`config.mk`:
```
export PLATFORM = asap7
export DESIGN_NAME = dlx_hazard_ctrl
export DESIGN_NICKNAME = d
export VERILOG_FILES = /design/src/rtl/dlx_pkg.sv /design/src/rtl/dlx_instr_class.sv /design/src/rtl/dlx_hazard_ctrl.sv
export SDC_FILE = /design/constraint.sdc
export NUM_CORES = 1
export LEC_CHECK = 0
export BUFFER_PORTS_ARGS = -buffer_cell BUFx4_ASAP7_75t_R
export CAP_MARGIN = 20
export CORE_ASPECT_RATIO = 2
export CORE_MARGIN = 0.5
export CORE_UTILIZATION = 35
export CORNER = WC
export CTS_BUF_LIST = BUFx8_ASAP7_75t_R BUFx16f_ASAP7_75t_R
export DETAILED_ROUTE_END_ITERATION = 10
export MAX_ROUTING_LAYER = M5
export PLACE_DENSITY = 0.6
export SLEW_MARGIN = 40
export SYNTH_ARGS = -nofsm -noshare
export SYNTH_HDL_FRONTEND = slang
export SYNTH_SLANG_ARGS = --single-unit
export TNS_END_PERCENT = 5
```
`constraint.sdc`:
```
# times in ps, capacitances in fF
create_clock -name clock -period 860 [get_ports clock]
set_clock_uncertainty 5 [all_clocks]
set_input_delay 258 -clock clock [delete_from_list [all_inputs] [get_ports clock]]
set_output_delay 258 -clock clock [all_outputs]
set_load 2 [all_outputs]
```
`src/rtl/dlx_pkg.sv`:
```
// dlx_pkg: opcode map, FSM states and tracker slot layout shared by the DLX hazard controller.
package dlx_pkg;
    localparam logic [5:0] OP_RTYPE   = 6'h00;
    localparam logic [5:0] OP_BEQZ    = 6'h04;
    localparam logic [5:0] OP_BNEZ    = 6'h05;
    localparam logic [5:0] OP_ALUI_LO = 6'h08;
    localparam logic [5:0] OP_ALUI_HI = 6'h0E;
    localparam logic [5:0] OP_LHI     = 6'h0F;
    localparam logic [5:0] OP_SETI_LO = 6'h18;
    localparam logic [5:0] OP_SETI_HI = 6'h1D;
    localparam logic [5:0] OP_LD_LO   = 6'h20;
    localparam logic [5:0] OP_LD_HI   = 6'h27;
    localparam logic [5:0] OP_ST_LO   = 6'h28;
    localparam logic [5:0] OP_ST_HI   = 6'h2F;
    localparam logic [5:0] OP_HALT    = 6'h3F;
    localparam int REG_W = 5;

    typedef enum logic [1:0] {ST_RUN, ST_DRAIN, ST_HALTED} state_t;

    typedef struct packed {
        logic             valid;
        logic             wr;
        logic             is_ld;
        logic             is_br;
        logic [REG_W-1:0] dreg;
    } slot_t;

    function automatic logic in_range(input logic [5:0] v, input logic [5:0] lo, input logic [5:0] hi);
        return v >= lo && v <= hi;
    endfunction
endpackage

```
`src/rtl/dlx_instr_class.sv`:
```
// dlx_instr_class: decodes an opcode into the register-usage classes the interlock needs.
module dlx_instr_class
    import dlx_pkg::*;
(
    input  logic [0:5] op,
    input  logic [0:5] fc,
    output logic       writes_rd,
    output logic       uses_rs1,
    output logic       uses_rs2,
    output logic       is_ld,
    output logic       is_br,
    output logic       is_halt
);
    logic [5:0] o;
    logic       unused_fc;

    // The function code never changes register usage of an R-type instruction.
    assign unused_fc = ^fc;
    assign o         = op;
    assign is_ld     = in_range(o, OP_LD_LO, OP_LD_HI);
    assign is_br     = o == OP_BEQZ || o == OP_BNEZ;
    assign is_halt   = o == OP_HALT;
    assign writes_rd = o == OP_RTYPE || in_range(o, OP_ALUI_LO, OP_LHI)
                     || in_range(o, OP_SETI_LO, OP_SETI_HI) || is_ld;
    assign uses_rs1  = o == OP_RTYPE || is_br || in_range(o, OP_ALUI_LO, OP_ALUI_HI)
                     || in_range(o, OP_SETI_LO, OP_SETI_HI) || in_range(o, OP_LD_LO, OP_ST_HI);
    assign uses_rs2  = o == OP_RTYPE || in_range(o, OP_ST_LO, OP_ST_HI);
endmodule

```
`src/rtl/dlx_hazard_ctrl.sv`:
```
// dlx_hazard_ctrl: DLX interlock, branch flush and HALT drain sequencer; state moves on negedge clock.
// Optional build macro DLX_FORWARD_EN: assume EX/MEM forwarding, interlock only on load-use.
module dlx_hazard_ctrl
    import dlx_pkg::*;
#(
    parameter int DRAIN_CYCLES = 3,
    parameter int STALL_CNT_W  = 16
) (
    input  logic                   clock,
    input  logic                   reset_n,
    input  logic                   id_valid,
    input  logic [0:5]             id_op,
    input  logic [0:5]             id_fc,
    input  logic [0:4]             id_rs1,
    input  logic [0:4]             id_rs2,
    input  logic [0:4]             id_rd,
    input  logic                   ex_cond,
    output logic                   pc_write,
    output logic                   ifid_write,
    output logic                   ifid_flush,
    output logic                   idex_bubble,
    output logic                   pc_sel_br,
    output logic                   halted,
    output logic [0:STALL_CNT_W-1] stall_cycles
);
    logic       writes_rd, uses_rs1, uses_rs2, is_ld, is_br, is_halt;
    logic       src1, src2, raw, running, flush, stall;
    logic       unused_bits;
    logic [2:0] drain_cnt;
    slot_t      id_slot, ex_slot, mem_slot;
    state_t     state;

    dlx_instr_class u_class (
        .op        (id_op),
        .fc        (id_fc),
        .writes_rd (writes_rd),
        .uses_rs1  (uses_rs1),
        .uses_rs2  (uses_rs2),
        .is_ld     (is_ld),
        .is_br     (is_br),
        .is_halt   (is_halt)
    );

    function automatic logic hit(input slot_t s, input logic [REG_W-1:0] r);
        return s.valid && s.wr && s.dreg == r;
    endfunction

    assign id_slot = '{valid: id_valid, wr: writes_rd && id_rd != '0, is_ld: is_ld, is_br: is_br, dreg: id_rd};
    assign src1    = uses_rs1 && id_rs1 != '0;
    assign src2    = uses_rs2 && id_rs2 != '0;
`ifdef DLX_FORWARD_EN
    assign raw = ex_slot.is_ld && ((src1 && hit(ex_slot, id_rs1)) || (src2 && hit(ex_slot, id_rs2)));
`else
    assign raw = (src1 && (hit(ex_slot, id_rs1) || hit(mem_slot, id_rs1)))
              || (src2 && (hit(ex_slot, id_rs2) || hit(mem_slot, id_rs2)));
`endif
    // The WB slot is absent on purpose: the regfile writes before it reads.
    assign unused_bits = ^mem_slot;
    assign running     = state == ST_RUN;
    assign flush       = running && ex_slot.valid && ex_slot.is_br && ex_cond;
    assign stall       = running && id_valid && raw && !flush;
    assign pc_write    = running && !stall;
    assign ifid_write  = running && !stall;
    assign ifid_flush  = flush;
    assign idex_bubble = !running || stall || flush;
    assign pc_sel_br   = flush;

    always_ff @(negedge clock or negedge reset_n) begin
        if (!reset_n) begin
            ex_slot      <= '0;
            mem_slot     <= '0;
            state        <= ST_RUN;
            drain_cnt    <= '0;
            halted       <= 1'b0;
            stall_cycles <= '0;
        end else begin
            mem_slot <= ex_slot;
            ex_slot  <= idex_bubble ? '0 : id_slot;
            if (stall && ~&stall_cycles)
                stall_cycles <= stall_cycles + 1'b1;
            case (state)
                ST_RUN: if (id_valid && is_halt && !stall && !flush) begin
                    state     <= ST_DRAIN;
                    drain_cnt <= 3'(DRAIN_CYCLES - 1);
                end
                ST_DRAIN: if (drain_cnt == '0) begin
                    state  <= ST_HALTED;
                    halted <= 1'b1;
                end else begin
                    drain_cnt <= drain_cnt - 1'b1;
                end
                default: state <= ST_HALTED;
            endcase
        end
    end
endmodule

```
Word-level counts from Yosys, hierarchy flattened
Cells that the tools add are included.
{"block": "classes", "reduce_logical": 57, "n_eq_ne": 11, "n_lt_le_gt_ge": 9, "n_addsub": 2, "n_mux": 7}
{"op": "logical AND 1 bit", "count": 28}
{"op": "equality test 5 bit", "count": 4}
{"op": "adder 16 x 1 -> 16 bit, second input constant", "count": 1}
{"op": "AND reduction 16 bit", "count": 1}
{"op": "nonzero test 5 bit", "count": 3}
{"op": "logical OR 1 bit", "count": 14}
{"op": "equality test 6 x 3 -> 1 bit, second input constant", "count": 2}
{"op": "greater-or-equal comparator 6 bit, second input constant", "count": 2}
{"op": "less-or-equal comparator 6 x 4 -> 1 bit, second input constant", "count": 2}
{"op": "less-or-equal comparator 6 bit, second input constant", "count": 2}
{"op": "2-to-1 mux 9 bit", "count": 1}
{"op": "equality test 6 bit, second input constant", "count": 1}
{"op": "greater-or-equal comparator 6 x 4 -> 1 bit, second input constant", "count": 1}
{"op": "greater-or-equal comparator 6 x 5 -> 1 bit, second input constant", "count": 1}
{"op": "less-or-equal comparator 6 x 5 -> 1 bit, second input constant", "count": 1}
{"op": "logical NOT 6 bit", "count": 1}
{"op": "2-to-1 mux 3 bit", "count": 2}
{"op": "case mux 3 bit (2 select lines)", "count": 1}
{"op": "logical NOT 1 bit", "count": 4}
{"op": "2-to-1 mux 2 bit", "count": 2}
{"op": "!= test 2 bit, second input constant", "count": 2}
{"op": "case mux 2 bit (2 select lines)", "count": 1}
{"op": "AND reduction 2 bit", "count": 2}
{"op": "logical NOT 3 bit", "count": 1}
{"op": "other kinds (6)", "count": 6}
{"block": "totals", "ff_bits": 37, "output_inout_bits": 22, "inputBits": 31, "word_cells": 97}

Depth between registers and ports, before layout
{"block": "depth", "ltp_word": 16, "depth_mapped": 9, "mapped_depth_nobuf": 6}

Cells and area by module
From an unflattened synthesis, not the netlist that was laid out.
{"block": "unflattened", "hier_cells": 245, "area_unflattened_um2": 34.394}
{"mod": "dlx_hazard_ctrl", "area_per_inst_um2": 32.280, "cells_per_inst": 222, "instances": 1, "seq_area_each_um2": 14.026}
{"mod": "dlx_instr_class", "area_per_inst_um2": 2.114, "cells_per_inst": 23, "instances": 1, "seq_area_each_um2": 0.000}

==> impl_results.md <==
* Hold Vio Cnt, Final at 0
* Post-synth top area cell: DFFASRHQNx1
* Cell breakdown of the critical path: XOR2x2 > AND5x1 > AO22x1 > OA211x2 > NOR2x2 > OA211x2 > BUFx6f
* Final setup violation count at 47
* Run status: complete, but fails checks
* Max-cap violations at 0
* Synth Cell Area at 32.4 um^2
* Worst Path Required at 597 ps
* Net Sw Frac at 36.1%
* Cell Area, Placed at 44.5 um^2
* First-pass GRT wire length at 1120 um
* TritonCTS clock tree: built
* Final max-slew violation count at 0
* Warnings, synthesis at 1
* Mean area per synthesized cell at 0.147 um^2
* Setup ws final at -343 ps
* Final Cell Area at 50.2 um^2
* Reg2Reg Setup Slack at 315 ps
* Synth async-reset ratio at 100%
* CTS Hold Bufs at 0
* Top post-synthesis cells by area: DFFASRHQNx1 (43%), XOR2x2 (6.9%), XNOR2x1 (6.5%)
* Worst-margin pin slew at 130 ps
* Worst VDD drop at 1.40 mV
* Core area at 91.1 um^2
* Failing checks: negative setup slack
* CTS H-tree lvls at 2
* Seq pwr share at 26.3%
* Kind of start point of the critical path: flop
* WL M4 at 58 um
* WHS Endpoint: drain_cnt[2]$_DFFE_NN0P_
* Register area share after synthesis at 43.3%
* Post-Layout Cell Count at 491
* Total power at 0.251 mW
* M3 WL post-DR at 354 um
* RSZ-0062 raised after global routing: true
* All-Layer GR Usage at 10.3%
* CTS clk-pin slew, worst paths at 16 ps
* Initial cell density of the core at 35.5%
* Switch Pwr at 0.0908 mW
* Layout Nets at 421
* Clock power share at 21.6%
* R2r endpoint: stall_cycles[1]$_DFFE_NN0P_
* Most frequent cells in the layout: INVx1 (66), DFFASRHQNx1 (37), TIEHIx1 (37), BUFx2 (36), BUFx4 (23)
* Vias per inst at 5.28
* Final wirelength at 675 um
* Min-Delay Path Class: flop to flop
* I/O pin count at 53
* Root Buffer: BUFx8
* Comb pwr share at 52.1%
* DR WL/cell at 1.37 um
* Critical R2R Launch: stall_cycles[15]$_DFFE_NN0P_
* Cts bufs inserted at 5
* Kind of critical path: flop to primary output
* Cell row count at 50
* DIE HEIGHT at 14.6 um
* Detailed Route Iter0 Violations at 26
* Max stage delay cell, worst path: DFFASRHQNx1
* Worst rel slew slack at 59.3%
* Fraction of layout cells with a size suffix above 1 at 44.2%
* R2R cell count at 7
* Port bufs at 46
* Post-synth cell types at 31
* Final ANT Viol Nets at 0
* Layout area overhead at 55.0%
* Final core utilization at 55.1%
* Die width at 7.80 um
* Die ar. at 114 um^2
* Yosys reg bits at 37
* Antenna diodes at 0
* Via Count at 2592
* WP data arrival at 940 ps
* Worst hold start: drain_cnt[2]$_DFFE_NN0P_
* DRT M2 WL at 229 um
* CP max FO at 3
* Total grt overflow at 0
* Worst skew pair latency at 97 ps
* Placer Congestion at 0.583
* Commonest non-fill, non-tap cell in the layout: INVx1
* CTS Sinks at 37
* Hold Crit Depth at 1
* Placed cell count at 440
* DR pass1 iterations at 2
* Vias in the first global route at 2711
* Critical Path End Type: primary output
* Max incr delay on CP at 104 ps
* Total power per unit cell area at 5010 nW/um^2
* Main synth FF type: DFFASRHQNx1
* Int Power at 0.160 mW
* HPWL Detailed at 496 um
* Leak pwr at 620 nW
* Post-synth top area share at 43.3%
* Crit-path leading delay family: compound AO/OA/AOI/OAI gates
* Synth Instances at 221
* Number of remaining DRC errors at 0
* CP bufs+invs at 1
* Setup total negative slack at -6349 ps
* Clock buffer depth at 2
* Largest net degree at the start of global routing at 38
* Critical path's most frequent cell: OA211x2
==> synthesized netlist by cell type (2+ instances only) <==
cell type    number
INVx1            38
DFFASRHQNx1      37
OA21x2           18
AND3x1           15
XOR2x2           14
NOR2x1           12
XNOR2x1          12
AND4x1           10
BUFx2             8
NAND2x1           7
AND5x1            6
OA211x2           6
AO21x1            5
OR4x1             5
XNOR2x2           5
OR2x2             3
OR5x1             3
AO32x1            2
AOI21x1           2
OR3x1             2
==> metrics by stage <==
stage / hold WS [ps] / setup slack [ps]
2_1_floorplan: 71.5 / -289
3_3_place_gp: 74.6 / -252
3_5_place_dp: 76.2 / -259
4_1_cts: 75.9 / -346
5_1_grt: 81.8 / -357
6_report: 75.1 / -343
==> power by group through the flow <==
stage	Combinational, mW	Sequential (mW)	Clock (mW)
floorplan	0.0832	0.0703	0.00762
global placement	0.121	0.0657	0.00762
detailed placement	0.122	0.0662	0.00762
CTS	0.127	0.0657	0.0550
global route	0.137	0.0670	0.0593
finish	0.131	0.0661	0.0544
==> layout make-up <==
type / count / area, um^2
Fill cell: 514 / 40.9
Multi-Input combinational cell: 135 / 16.4
Sequential cell: 37 / 14.0
Timing Repair Buffer: 100 / 10.5
Tap cell: 100 / 2.92
Clock inverter: 39 / 1.78
Inverter: 37 / 1.74
Tie cell: 37 / 1.62
Clock buffer: 6 / 1.20
==> registers in the layout (all words and copies together), names as in the netlist <==
signal / flops
stall_cycles: 16
ex_slot: 8
mem_slot: 7
drain_cnt: 3
state: 2
halted: 1
==> routing by layer <==
| layer | global-route usage, % | share of wire (%) |
|---|---|---|
| M2 | 15.6 | 34 |
| M3 | 15.8 | 52 |
| M4 | 2.87 | 8.6 |
| M5 | 4.42 | 4.9 |
| M6 | - | 0 |
| M7 | - | 0 |
==> cell families (layout without fill, tap and decap cells) <==
logic type                after synthesis  in the layout  share of synthesized area [%]
other                                   1             37                          0.135
and+or+nand+nor                        66             66                           20.2
xor gates and xnor gates               31             31                           15.9
buffers and inverters                  48            182                           7.65
AOI/OAI and AO/OA                      38             38                           12.8
DFF                                    37             37                           43.3
==> repair_timing <==
action                                 4_1_cts  5_1_grt
setup endpoints to repair                   50       47
endpoints found under the hold margin        0        0
pin swaps                                   21       15
resized for setup                           55       21
setup buffers                                4        3
==> worst max path at each step <==
stage                           from  slack [ps]    endpoint  cells past startpoint
3_5_place_dp    ex_slot[4]$_DFF_NN0_        -259  ifid_write                      7
5_1_grt        mem_slot[1]$_DFF_NN0_        -357    pc_write                      8
3_3_place_gp    ex_slot[3]$_DFF_NN0_        -252  ifid_write                      7
6_report        ex_slot[2]$_DFF_NN0_        -343    pc_write                      7
4_1_cts         ex_slot[2]$_DFF_NN0_        -346  ifid_write                      7
2_1_floorplan   ex_slot[4]$_DFF_NN0_        -289    pc_write                      8
==> worst reg2reg max path, stage by stage (launching register included) <==
cell         delay (ps)
DFFASRHQNx1          96
BUFx2                48
OR5x1                84
OR4x1                70
OR3x2                86
AND5x1               55
OA21x2               26
XNOR2x2              42
Note: power is estimated with default switching activity, not from simulation.
